===== src/rtl/ex_muldiv.sv =====
// ex_muldiv: iterative multiply/divide unit for the EX stage.
// Owns the architectural HI/LO registers. MULT/MULTU/DIV/DIVU take a fixed
// 34-cycle sequence (latch, 32 iterations, fix-up); MTHI/MTLO complete in one
// cycle. Signed operations work on operand magnitudes and correct the sign in
// the fix-up step.
module ex_muldiv #(
    parameter int WIDTH = 32,
    parameter int CNT_W = 5
) (
    input  logic             CLK,
    input  logic             RESET,
    input  logic             I_MD_Start,
    input  logic [2:0]       I_MD_Op,
    input  logic [WIDTH-1:0] I_MD_A,
    input  logic [WIDTH-1:0] I_MD_B,
    output logic [WIDTH-1:0] O_MD_HI,
    output logic [WIDTH-1:0] O_MD_LO,
    output logic             O_MD_Busy,
    output logic             O_MD_Done
);

    localparam logic [1:0] IDLE = 2'd0;
    localparam logic [1:0] MUL  = 2'd1;
    localparam logic [1:0] DIV  = 2'd2;
    localparam logic [1:0] FIX  = 2'd3;

    localparam logic [CNT_W-1:0] CNT_LAST = CNT_W'(WIDTH - 1);

    logic [1:0]         state;
    logic [CNT_W-1:0]   cnt;
    // Mul: {partial product high, multiplier shifting out}.
    // Div: {partial remainder, dividend shifting out / quotient shifting in}.
    logic [2*WIDTH-1:0] acc;
    logic [WIDTH-1:0]   opnd;      // multiplicand (mul) or divisor (div)
    logic [WIDTH-1:0]   orig_a;    // raw A, returned in HI on divide by zero
    logic               neg_res;
    logic               neg_rem;
    logic               div_zero;
    logic               is_div;
    logic [WIDTH-1:0]   hi;
    logic [WIDTH-1:0]   lo;
    logic               done;

    logic               is_signed;
    logic [WIDTH-1:0]   mag_a;
    logic [WIDTH-1:0]   mag_b;
    logic [WIDTH:0]     mul_sum;
    logic [WIDTH:0]     rem_sh;
    logic [WIDTH+1:0]   diff;
    logic [2*WIDTH-1:0] acc_neg;

    // Operand magnitudes and one iteration of shift-add / restoring divide.
    always_comb begin
        is_signed = ~I_MD_Op[0];
        mag_a     = (is_signed && I_MD_A[WIDTH-1]) ? -I_MD_A : I_MD_A;
        mag_b     = (is_signed && I_MD_B[WIDTH-1]) ? -I_MD_B : I_MD_B;
        mul_sum   = {1'b0, acc[2*WIDTH-1:WIDTH]} + (acc[0] ? {1'b0, opnd} : '0);
        rem_sh    = {acc[2*WIDTH-1:WIDTH], acc[WIDTH-1]};
        diff      = {1'b0, rem_sh} - {2'b00, opnd};
        acc_neg   = -acc;
    end

    // Sequencer, datapath registers and HI/LO.
    always_ff @(posedge CLK or posedge RESET) begin
        if (RESET) begin
            state    <= IDLE;
            cnt      <= '0;
            acc      <= '0;
            opnd     <= '0;
            orig_a   <= '0;
            neg_res  <= 1'b0;
            neg_rem  <= 1'b0;
            div_zero <= 1'b0;
            is_div   <= 1'b0;
            hi       <= '0;
            lo       <= '0;
            done     <= 1'b0;
        end else begin
            done <= 1'b0;
            case (state)
                IDLE: begin
                    if (I_MD_Start) begin
                        case (I_MD_Op)
                            3'b100: hi <= I_MD_A;
                            3'b101: lo <= I_MD_A;
                            3'b000, 3'b001, 3'b010, 3'b011: begin
                                is_div   <= I_MD_Op[1];
                                neg_res  <= is_signed & (I_MD_A[WIDTH-1] ^ I_MD_B[WIDTH-1]);
                                neg_rem  <= is_signed & I_MD_Op[1] & I_MD_A[WIDTH-1];
                                div_zero <= I_MD_Op[1] & (I_MD_B == '0);
                                orig_a   <= I_MD_A;
                                opnd     <= I_MD_Op[1] ? mag_b : mag_a;
                                acc      <= {{WIDTH{1'b0}}, (I_MD_Op[1] ? mag_a : mag_b)};
                                cnt      <= '0;
                                state    <= I_MD_Op[1] ? DIV : MUL;
                            end
                            default: ;
                        endcase
                    end
                end
                MUL: begin
                    acc <= {mul_sum, acc[WIDTH-1:1]};
                    cnt <= cnt + 1'b1;
                    if (cnt == CNT_LAST) state <= FIX;
                end
                DIV: begin
                    if (!diff[WIDTH+1]) begin
                        acc <= {diff[WIDTH-1:0], acc[WIDTH-2:0], 1'b1};
                    end else begin
                        acc <= {rem_sh[WIDTH-1:0], acc[WIDTH-2:0], 1'b0};
                    end
                    cnt <= cnt + 1'b1;
                    if (cnt == CNT_LAST) state <= FIX;
                end
                default: begin  // FIX
                    if (!is_div) begin
                        {hi, lo} <= neg_res ? acc_neg : acc;
                    end else if (div_zero) begin
                        hi <= orig_a;
                        lo <= {WIDTH{1'b1}};
                    end else begin
                        lo <= neg_res ? -acc[WIDTH-1:0] : acc[WIDTH-1:0];
                        hi <= neg_rem ? -acc[2*WIDTH-1:WIDTH] : acc[2*WIDTH-1:WIDTH];
                    end
                    done  <= 1'b1;
                    state <= IDLE;
                end
            endcase
        end
    end

    assign O_MD_HI   = hi;
    assign O_MD_LO   = lo;
    assign O_MD_Busy = (state != IDLE);
    assign O_MD_Done = done;

endmodule


===== config.mk =====
export PLATFORM = ihp-sg13g2
export DESIGN_NAME = ex_muldiv
export DESIGN_NICKNAME = d
export VERILOG_FILES = /design/src/rtl/ex_muldiv.sv
export SDC_FILE = /design/constraint.sdc
export NUM_CORES = 1
export LEC_CHECK = 0
export ABC_CLOCK_PERIOD_IN_PS = 9750
export BUFFER_PORTS_ARGS = -buffer_cell sg13g2_buf_2
export CAP_MARGIN = 5
export CORE_MARGIN = 20
export CORE_UTILIZATION = 47
export CTS_BUF_LIST = sg13g2_buf_16
export CTS_CLUSTER_DIAMETER = 40
export DETAILED_ROUTE_END_ITERATION = 7
export PLACE_DENSITY = 0.69
export SETUP_SLACK_MARGIN = 0.3
export SLEW_MARGIN = 10
export SYNTH_ARGS = -nofsm -noshare
export SYNTH_HDL_FRONTEND = slang
export SYNTH_SLANG_ARGS = --single-unit

===== constraint.sdc =====
create_clock -name CLK -period 9.75 [get_ports CLK]
set_input_delay 1.4625 -clock CLK [delete_from_list [all_inputs] [get_ports CLK]]
set_output_delay 1.4625 -clock CLK [all_outputs]
set_load 0.05 [all_outputs]

==> results of run 1 <==
registers in the layout, summed over array words and instances, names as in the netlist:
name       flops
acc           64
O_MD_HI       32
O_MD_LO       32
opnd          32
orig_a        32
cnt            5
state          2
O_MD_Done      1
div_zero       1
is_div         1
neg_rem        1
neg_res        1
path summary, 6_finish.rpt:
kind                                      endpoint  slack (ns)  cells past startpoint
min in group asynchronous  O_MD_LO[26]$_DFFE_PP0P_        1.53                      2
setup / recovery               acc[30]$_DFFE_PP0P_        6.10                     15
hold reg to reg             orig_a[14]$_DFFE_PP0P_        0.29                      2
max in group asynchronous      acc[41]$_DFFE_PP0P_        6.93                      7
hold / removal              orig_a[14]$_DFFE_PP0P_        0.29                      2
setup reg to reg               acc[41]$_DFFE_PP0P_        6.15                     17
stage by stage:
| stage | total power, mW | hold slack (ns) | std cells | utilization, % |
|---|---|---|---|---|
| floorplan | 3.97 | 0.260 | 2644 | - |
| CTS | 6.14 | 0.281 | 2810 | 53.7 |
| global placement | 4.56 | 0.272 | 2702 | 48.6 |
| finish | 6.20 | 0.288 | 2810 | 53.7 |
| global route | 6.51 | 0.298 | 2810 | 53.7 |
| detailed placement | 4.63 | 0.274 | 2702 | 48.6 |
tightest hold or removal path: cells and delay by family (launching register included):
family / cells / cell delay, ns
simple gates: 1 / 0.04
flops: 1 / 0.17
compound gates: 1 / 0.04
power groups by stage:
stage | combinational, mW | sequential, mW | clock [mW]
6_report | 2.70 | 1.99 | 1.50
5_1_grt | 2.94 | 2.03 | 1.54
4_1_cts | 2.66 | 1.98 | 1.50
3_5_place_dp | 2.64 | 1.99 | 0
3_3_place_gp | 2.58 | 1.98 | 0
2_1_floorplan | 1.98 | 1.99 | 0
layer usage:
metal | track usage, % | part of all wire (%) | wire length, µm
Metal4 | 1.00 | 8.7 | 8080
Metal5 | 0 | 0.12 | 113
Metal3 | 20.9 | 46 | 42800
Metal2 | 29.7 | 45 | 42100
area by class of cell:
cell class / instances / area, µm² / area share, %
Clock inverter: 37 / 319 / 0.855
Sequential cell: 204 / 9990 / 26.8
Timing Repair Buffer: 397 / 3130 / 8.37
Clock buffer: 71 / 3220 / 8.63
Multi-Input combinational cell: 1969 / 20000 / 53.4
Inverter: 132 / 720 / 1.93
layout by cell type, fill, tap and decap left out, drive strengths merged, types with 50 or more instances in the layout:
master / instances
nand2b: 51
nor3: 72
inv: 169
xor2: 60
a22oi: 75
o21ai: 340
nand2: 328
nor2: 226
a221oi: 89
dfrbpq: 204
xnor2: 171
buf: 468
nand3: 68
a21oi: 165
a21o: 50
cell families (layout without fill, tap and decap cells):
kind of cell / count (synthesis) / count (layout) / synth area share, %
muxes: 49 / 49 / 2.83
DFF: 204 / 204 / 29.8
and+or+nand+nor: 970 / 970 / 24.8
xor gates and xnor gates: 231 / 231 / 10.0
buffers and inverters: 471 / 637 / 10.6
AOI/OAI and AO/OA: 719 / 719 / 21.9
==> reports/summary.txt, run 1 <==
synth top area cells - dfrbpq_1 (30%), o21ai_1 (9.2%), xnor2_1 (7.4%)
drt via density - 7.12
port bufs - 135
Nets - 2834
DRC - 0
Slew headroom - 68.6%
Seq pwr share - 32.1%
Worst Path Class, Setup - in -> reg
share of cells above drive strength 1 - 9.22%
n_diodes - 0
Die Area - 0.0942 mm²
Pins Over Slew Limit - 0
status - completed
Mean Syn Cell Area - 12.7 µm²
placed inst area - 0.0338 mm²
Clock Latency Late Sink - 0.28 ns
most frequent CP cell - nor4_2
number of vias in the routed layout - 20000
DP Wirelength - 75200 µm
Syn Nets - 2714
DRT iter0 DRCs - 1568
Fin Setup TNS - 0 ns
nature of the critical path endpoint - flop
Leak - 2240 nW
number of filler cells placed in the layout - 3966
Die Width - 307 µm
Reg clk slew, reported paths - 0.02 ns
Int Power - 3.75 mW
Yosys reg bits - 204
crit-path leading delay family - simple AND/OR/NAND/NOR gates
Post-CTS Setup Inserts - 0
max-cap viol count - 0
Clock Sink Count - 204
most common cell in the netlist - o21ai_1
chip height - 307 µm
Resized Gates After CTS - 0
Clock power frac - 24.2%
Max clock buf depth - 3
register area share after synthesis - 29.8%
number of H-tree levels - 3
Worst Max-Slew Pin Slew - 0.787 ns
Worst path slowest cell - nor4_2
pins over their fanout limit - 0
Area Overhead vs Synth - 11.4%
Hold Fails Final Rpt - 0
Netlist cell types - 39
Req. time, crit path - 9.90 ns
crit share post-route - 37.4%
Comb power frac - 43.6%
Finished Cell Area - 0.0373 mm²
Antenna Nets Post-Route - 0
worst setup path start - I_MD_A[0]
I/O Pins - 136
Critical Path AT - 3.80 ns
Routability Congestion - 0.553
gr usage total - 12.7%
Post-synth top cells - o21ai_1 (340), nand2_1 (325), buf_1 (264), nor2_1 (224), dfrbpq_1 (204)
global-route wire length before repair - 139000 µm
CTS buffer count - 60
drt pass-1 iters - 5
Final setup violation count - 0
GR Overflow Total - 0
setup ws final - 6.10 ns
worst path cell trace - buf_2 -> nor4_2 -> nor2b_2 -> nand3_1 -> nor4_2 -> nand4_1 -> nor4_2 -> nand3_1 -> or2_1 -> or3_1 -> nand2_2 -> xnor2_1 -> mux2_1 -> a21oi_2 -> a21oi_2
min Tclk post-route - 3.65 ns
worst hold start - orig_a[14]$_DFFE_PP0P_
Synth Warn # - 1
Worst R2R Start - acc[33]$_DFFE_PP0P_
Post-Place Setup Slack - 5.90 ns
Worst Hold Class - reg -> reg
initial core utilization - 48.2%
fmax - 0.274 GHz
FP Rows - 69
Max Fanout on Critical Path - 8
Well Taps - 0
post-synth top area share - 29.8%
DR WL/cell - 33.1 µm
clk root buf - buf_16
net switching power - 2.45 mW
cts hold-fix bufs - 0
post-route clock skew - 0.00906 ns
Worst Path Buf+Inv - 1
Synth area leader - dfrbpq_1
Mapped Area - 0.0335 mm²
Post-synth top flop - dfrbpq_1
CP max stage delay - 0.31 ns
largest net degree at the start of global routing - 9
vias in the first global route - 18900
CP Launch Type - input pin
Pwr Density - 166 mW/mm²
CTS tree - done
Peak VDD IR - 3860 µV
Sw Ratio - 39.5%
WL final - 93100 µm
initial antenna violation count - 0
RSZ-0062 raised after global routing - no
Synth Instances - 2644
core region area - 0.0695 mm²
(Power assumes the default switching activity.)
==> run 2, diff against run 1 <==
ABC_CLOCK_PERIOD_IN_PS = 3800   (was 9750)
clock period = 3.8 ns   (was 9.75 ns; I/O delays follow)
==> run 2 against run 1 <==
Against the previous run:
- power grew to 2.6 times the previous value
- core utilization is 0.39 points higher
- via count grew 0.45%
- final cell count up 0.39%
- die area stayed put
- worst hold slack is essentially flat
- design area rose by 0.73%
- count of clock-buffer cells in the layout grew 5
- sequential power rose to 2.6 times the previous value
- global-route usage is essentially flat
- wire length increased by 1.1%
- critical path type is now reg -> reg
- largest power group unchanged
==> reports/summary.txt, run 2 (synthesis gave the netlist of run 1 again) <==
status - completed (unchanged)
Worst path slowest cell - nor2b_1 (was nor4_2)
Top reg by flops - acc (unchanged)
number of H-tree levels - 3 (unchanged)
Leak - 2210 nW (was 2240 nW)
Max clock buf depth - 3 (unchanged)
Worst Path Buf+Inv - 0 (was 1)
hold slack - 0.288 ns (about the same)
Area Overhead vs Synth - 12.3% (was 11.4%)
number of vias in the routed layout - 20100 (was 20000)
fmax - 0.325 GHz
Worst R2R Start - acc[1]$_DFFE_PP0P_ (was acc[33]$_DFFE_PP0P_)
n_diodes - 0 (unchanged)
crit share post-route - 81.0%
global-route wire length before repair - 138000 µm (was 139000 µm)
Hold Fails Final Rpt - 0 (unchanged)
Req. time, crit path - 3.95 ns (was 9.90 ns)
drt via density - 7.13 (was 7.12)
Slew headroom - 67.3% (was 68.6%)
Die Width - 307 µm (unchanged)
WL final - 94100 µm (was 93100 µm)
R2R setup slack - 0.72 ns (was 6.15 ns)
Metal4 usage - 0.581% (was 1.00%)
GR Overflow Total - 0 (unchanged)
I/O Pins - 136 (unchanged)
Worst Path Class, Setup - reg -> reg (was in -> reg)
RSZ-0062 raised after global routing - no (unchanged)
max reg flops - 64 (unchanged)
Critical Path AT - 3.23 ns (was 3.80 ns)
min Tclk post-route - 3.08 ns
setup ws final - 0.723 ns (was 6.10 ns)
gr busiest metal - Metal2 (unchanged)
worst-case reg-to-reg path depth - 13 (was 17)
Max Fanout on Critical Path - 8 (unchanged)
Antenna Nets Post-Route - 0 (unchanged)
Worst Hold Class - reg -> reg (unchanged)
Pwr Density - 430 mW/mm² (was 166 mW/mm²)
CTS tree - done (unchanged)
port bufs - 135 (unchanged)
most frequent CP cell - nor4_2 (unchanged)
CP Launch Type - flop (was input pin)
Peak VDD IR - 9650 µV (was 3860 µV)
Pins Over Slew Limit - 0 (unchanged)
Well Taps - 0 (unchanged)
Post-CTS Setup Inserts - 0 (unchanged)
DR WL/cell - 33.4 µm (was 33.1 µm)
drt pass-1 iters - 5 (unchanged)
Metal3 GRT Util - 21.0% (was 20.9%)
Metal2 track demand over resource - 30.1% (was 29.7%)
initial antenna violation count - 0 (unchanged)
most frequent cells in the layout - o21ai_1 (340), nand2_1 (325), buf_1 (269), nor2_1 (224), dfrbpq_1 (204) (was o21ai_1 (340), nand2_1 (325), buf_1 (262), nor2_1 (224), dfrbpq_1 (204))
DRT iter0 DRCs - 1662 (was 1568)
CTS buffer count - 59 (was 60)
Fin Setup TNS - 0 ns (unchanged)
Nets - 2846 (was 2834)
core region area - 0.0695 mm² (unchanged)
Clock Sink Count - 204 (unchanged)
post-route clock skew - 0.0102 ns (was 0.00906 ns)
Hold Path Depth - 2 (unchanged)
Design Power - 16.2 mW (was 6.20 mW)
pins over their fanout limit - 0 (unchanged)
initial core utilization - 48.2% (unchanged)
nature of the critical path endpoint - flop (unchanged)
Worst Max-Slew Pin Slew - 0.820 ns (was 0.787 ns)
crit-path leading delay family - simple AND/OR/NAND/NOR gates (unchanged)
end of the worst hold path - orig_a[5]$_DFFE_PP0P_ (was orig_a[14]$_DFFE_PP0P_)
FP Rows - 69 (unchanged)
FF-to-FF End - O_MD_HI[21]$_DFFE_PP0P_ (was acc[41]$_DFFE_PP0P_)
chip height - 307 µm (unchanged)
share of cells above drive strength 1 - 9.46% (was 9.22%)
worst path cell trace - nor4_2 -> nand4_1 -> or4_1 -> nor4_2 -> nand3b_1 -> nor4_2 -> nor2b_2 -> nand2_1 -> nor2b_1 -> nor2_1 -> mux2_1 -> o21ai_1 -> a221oi_1 (was buf_2 -> nor4_2 -> nor2b_2 -> nand3_1 -> nor4_2 -> nand4_1 -> nor4_2 -> nand3_1 -> or2_1 -> or3_1 -> nand2_2 -> xnor2_1 -> mux2_1 -> a21oi_2 -> a21oi_2)
vias in the first global route - 18900 (about the same)
Resized Gates After CTS - 0 (unchanged)
Reg clk slew, reported paths - 0.02 ns (about the same)
Post-Place Setup Slack - 0.654 ns (was 5.90 ns)
clk root buf - buf_16 (unchanged)
Die Area - 0.0942 mm² (unchanged)
max-cap viol count - 0 (unchanged)
cts hold-fix bufs - 0 (unchanged)
largest net degree at the start of global routing - 9 (unchanged)
gr usage total - 12.7% (about the same)
CP max stage delay - 0.42 ns (was 0.31 ns)
Routability Congestion - 0.540 (was 0.553)
Final setup violation count - 0 (unchanged)
most common cell after layout, fill and taps aside - o21ai_1 (unchanged)
worst hold start - orig_a[5]$_DFFE_PP0P_ (was orig_a[14]$_DFFE_PP0P_)
DRC - 0 (unchanged)
Clock Latency Late Sink - 0.29 ns (was 0.28 ns)
DP Wirelength - 75900 µm (was 75200 µm)
[run 2: final cells by class]
| cell class | instances | area, µm² |
|---|---|---|
| sequential | 204 | 9990 |
| clock buffer | 76 | 3450 |
| fill | 4032 | 31900 |
| inverter | 132 | 722 |
| timing repair buffer | 410 | 3230 |
| multi-input combinational | 1969 | 20000 |
| clock inverter | 30 | 259 |
[run 2: worst max-delay path by stage]
stage	slack (ns)	cells past startpoint	start	end
2_1_floorplan	1.27	1	RESET	O_MD_Done$_DFF_PP0_
3_3_place_gp	0.74	15	I_MD_B[0]	acc[30]$_DFFE_PP0P_
3_5_place_dp	0.65	15	I_MD_B[0]	acc[30]$_DFFE_PP0P_
4_1_cts	0.77	13	acc[1]$_DFFE_PP0P_	O_MD_HI[21]$_DFFE_PP0P_
5_1_grt	0.50	18	acc[0]$_DFFE_PP0P_	acc[56]$_DFFE_PP0P_
6_report	0.72	13	acc[1]$_DFFE_PP0P_	O_MD_HI[21]$_DFFE_PP0P_
[run 2: power by group]
part           internal, mW  switching [mW]
Clock                  2.95            1.09
Sequential             4.35           0.728
Combinational          2.50            4.54
[run 2: worst register-to-register path: stages, from the launching register on]
cell and delay [ns]:
dfrbpq_1 0.25, nor4_2 0.23, nand4_1 0.20, or4_1 0.31, nor4_2 0.21, nand3b_1 0.25, nor4_2 0.15, nor2b_2 0.19
nand2_1 0.13, nor2b_1 0.42, nor2_1 0.20, mux2_1 0.16, o21ai_1 0.15, a221oi_1 0.10
[run 2: through the flow]
stage,cells,cell area (µm²),util [%]
after floorplan,2644,33500,-
after global placement,2715,33900,48.8
after detailed placement,2715,33900,48.8
after CTS,2821,37600,54.1
after global routing,2821,37600,54.1
final,2821,37600,54.1
[run 2: per-layer routing]
metal | up-vias | routed length [µm]
Metal1 | 9421 | -
Metal2 | 9454 | 42300
Metal3 | 1204 | 43500
Metal4 | 27 | 8060
Metal5 | - | 202
==> run 3, diff against run 2 <==
ABC_CLOCK_PERIOD_IN_PS = 3200   (was 3800)
clock period = 3.2 ns   (was 3.8 ns; I/O delays follow)
==> run 3 against run 2 <==
Against the previous run:
- worst setup slack worse by 0.32 ns
- largest power group unchanged
- critical path type unchanged
- die area unchanged
- sequential power up 19%
- wire length down 0.53%
- count of clock-buffer cells in the layout down 13
- critical endpoint is now acc[61]$_DFFE_PP0P_
- non-clock buffer count up 34
- worst hold slack worse by 0.00055 ns
- register-to-register slack worse by 0.32 ns
- core utilization down 0.35 points
- design area down 0.65%
- final cell count up 0.71%
==> reports/summary.txt, run 3 (synthesis gave the netlist of run 1 again) <==
Comb power frac - 45.3% (was 43.6%)
Sw Ratio - 39.9% (was 39.4%)
core region area - 0.0695 mm² (unchanged)
share of cells above drive strength 1 - 9.75% (was 9.46%)
number of H-tree levels - 3 (unchanged)
port bufs - 135 (unchanged)
Critical Path AT - 2.94 ns (was 3.23 ns)
DRT iter0 DRCs - 1584 (was 1662)
DP Wirelength - 75900 µm (about the same)
Nets - 2878 (was 2846)
crit share post-route - 87.6% (was 81.0%)
hold slack - 0.287 ns (was 0.288 ns)
initial antenna violation count - 0 (unchanged)
largest net degree at the start of global routing - 9 (unchanged)
Final Util - 53.8% (was 54.1%)
Seq pwr share - 32.7% (was 31.4%)
Worst R2R Start - acc[0]$_DFFE_PP0P_ (was acc[1]$_DFFE_PP0P_)
Leak - 2210 nW (about the same)
WL final - 93600 µm (was 94100 µm)
n_diodes - 0 (unchanged)
Placed Instances - 2738 (was 2715)
DR WL/cell - 32.9 µm (was 33.4 µm)
Reg clk slew, reported paths - 0.02 ns (about the same)
Metal3 GRT Util - 20.9% (was 21.0%)
fmax - 0.357 GHz (was 0.325 GHz)
end of the worst hold path - orig_a[2]$_DFFE_PP0P_ (was orig_a[5]$_DFFE_PP0P_)
Metal4 routed WL - 7560 µm (was 8060 µm)
Peak VDD IR - 27000 µV (was 9650 µV)
gr usage total - 12.7% (about the same)
clk root buf - buf_16 (unchanged)
Clock power frac - 21.9% (was 25.0%)
Pins Over Slew Limit - 0 (unchanged)
Die Area - 0.0942 mm² (unchanged)
Post-Place Setup Slack - 0.112 ns (was 0.654 ns)
CTS buffer count - 57 (was 59)
drt pass-1 iters - 5 (unchanged)
worst-case reg-to-reg path depth - 19 (was 13)
max reg flops - 64 (unchanged)
Area Overhead vs Synth - 11.5% (was 12.3%)
setup ws final - 0.398 ns (was 0.723 ns)
Clock Latency Late Sink - 0.28 ns (was 0.29 ns)
Metal4 usage - 0.518% (was 0.581%)
post-route clock skew - 0.00796 ns (was 0.0102 ns)
number of filler cells placed in the layout - 4054 (was 4032)
Final setup violation count - 0 (unchanged)
Clock Sink Count - 204 (unchanged)
Routability Congestion - 0.552 (was 0.540)
Slew headroom - 69.7% (was 67.3%)
Hold Path Depth - 2 (unchanged)
FF-to-FF End - acc[61]$_DFFE_PP0P_ (was O_MD_HI[21]$_DFFE_PP0P_)
min Tclk post-route - 2.80 ns (was 3.08 ns)
worst hold start - orig_a[2]$_DFFE_PP0P_ (was orig_a[5]$_DFFE_PP0P_)
GR Overflow Total - 0 (unchanged)
cts hold-fix bufs - 0 (unchanged)
most common cell after layout, fill and taps aside - o21ai_1 (unchanged)
Max Fanout on Critical Path - 8 (unchanged)
net switching power - 7.39 mW (was 6.36 mW)
Int Power - 11.1 mW (was 9.80 mW)
chip height - 307 µm (unchanged)
nature of the critical path endpoint - flop (unchanged)
RSZ-0062 raised after global routing - yes (was no)
drt via density - 7.04 (was 7.13)
global-route wire length before repair - 139000 µm (was 138000 µm)
R2R setup slack - 0.40 ns (was 0.72 ns)
FP Rows - 69 (unchanged)
max-cap viol count - 0 (unchanged)
Well Taps - 0 (unchanged)
status - completed (unchanged)
CTS tree - done (unchanged)
Worst Path Class, Setup - reg -> reg (unchanged)
Die Width - 307 µm (unchanged)
Req. time, crit path - 3.34 ns (was 3.95 ns)
Top reg by flops - acc (unchanged)
vias in the first global route - 18900 (about the same)
fin cells - 2841 (was 2821)
CP Launch Type - flop (unchanged)
Metal3 wire len - 43000 µm (was 43500 µm)
I/O Pins - 136 (unchanged)
pins over their fanout limit - 0 (unchanged)
most frequent cells in the layout - o21ai_1 (340), nand2_1 (325), buf_1 (285), nor2_1 (224), dfrbpq_1 (204) (was o21ai_1 (340), nand2_1 (325), buf_1 (269), nor2_1 (224), dfrbpq_1 (204))
Worst Hold Class - reg -> reg (unchanged)
Pwr Density - 496 mW/mm² (was 430 mW/mm²)
Antenna Nets Post-Route - 0 (unchanged)
Metal2 track demand over resource - 30.3% (was 30.1%)
gr busiest metal - Metal2 (unchanged)
DRT Metal2 WL - 42900 µm (was 42300 µm)
number of vias in the routed layout - 20000 (was 20100)
Fin Setup TNS - 0 ns (unchanged)
initial core utilization - 48.2% (unchanged)
Hold Fails Final Rpt - 0 (unchanged)
DRC - 0 (unchanged)
Max clock buf depth - 3 (unchanged)
Worst Max-Slew Pin Slew - 0.760 ns (was 0.820 ns)
[run 3: cell types whose count changed in the layout (fill, tap and decap cells not counted), sizes merged]
cell,change
inv,-1
buf,+21
[run 3: timing repair]
item	4_1_cts	5_1_grt
endpoints found under the hold margin	0	0
endpoints found under the setup margin	0	52
resized for setup	0	22
setup buffers	0	11
[run 3: critical path: stages (launching register included)]
cell and delay [ns]:
dfrbpq_1 0.21, buf_2 0.12, buf_2 0.12, buf_2 0.15
buf_1 0.18, nand2_1 0.15, xnor2_1 0.13, or3_1 0.18
inv_1 0.04, nand4_1 0.10, a221oi_1 0.23, o21ai_1 0.13
buf_4 0.11, a21oi_2 0.12, o21ai_1 0.13, and4_1 0.13
a221oi_1 0.14, xnor2_1 0.14, a22oi_1 0.10, o21ai_1 0.06
[run 3: power by group through the flow]
stage	clock network (mW)	registers (mW)	logic [mW]
after floorplan	0	6.03	6.04
after global placement	0	6.02	8.00
after detailed placement	0	6.05	8.14
after CTS	4.05	6.04	8.20
after global routing	4.18	6.17	9.12
final	4.06	6.06	8.40
[run 3: per-stage QoR]
stage	area [µm²]	power (mW)
5_1_grt	37400	19.5
3_3_place_gp	34100	14.0
6_report	37400	18.5
3_5_place_dp	34100	14.2
4_1_cts	37200	18.3
2_1_floorplan	33500	12.1
[run 3: how the worst max path moves through the flow]
stage               slack (ns)                 from  cells past startpoint                   to
floorplan                 0.76                RESET                      1  O_MD_Done$_DFF_PP0_
global placement          0.14            I_MD_B[0]                     14  acc[31]$_DFFE_PP0P_
detailed placement        0.11            I_MD_B[0]                     14  acc[31]$_DFFE_PP0P_
CTS                       0.33  opnd[1]$_DFFE_PP0P_                     17  acc[43]$_DFFE_PP0P_
global route              0.29   acc[0]$_DFFE_PP0P_                     19  acc[56]$_DFFE_PP0P_
finish                    0.40   acc[0]$_DFFE_PP0P_                     19  acc[61]$_DFFE_PP0P_
[run 3: routing by layer]
| metal | share of wire (%) | vias to the layer above |
|---|---|---|
| Metal1 | - | 9480 |
| Metal2 | 46 | 9474 |
| Metal3 | 46 | 1036 |
| Metal4 | 8.1 | 23 |
| Metal5 | 0.14 | - |
[run 3: layout make-up]
type	count	area [µm²]	share of cell area, %
multi-input cells	1969	20000	53.6
flip-flops and latches	204	9990	26.7
repair buffers	444	3540	9.47
clock buffers	63	2860	7.65
inverters	132	722	1.93
clock inverters	29	227	0.607
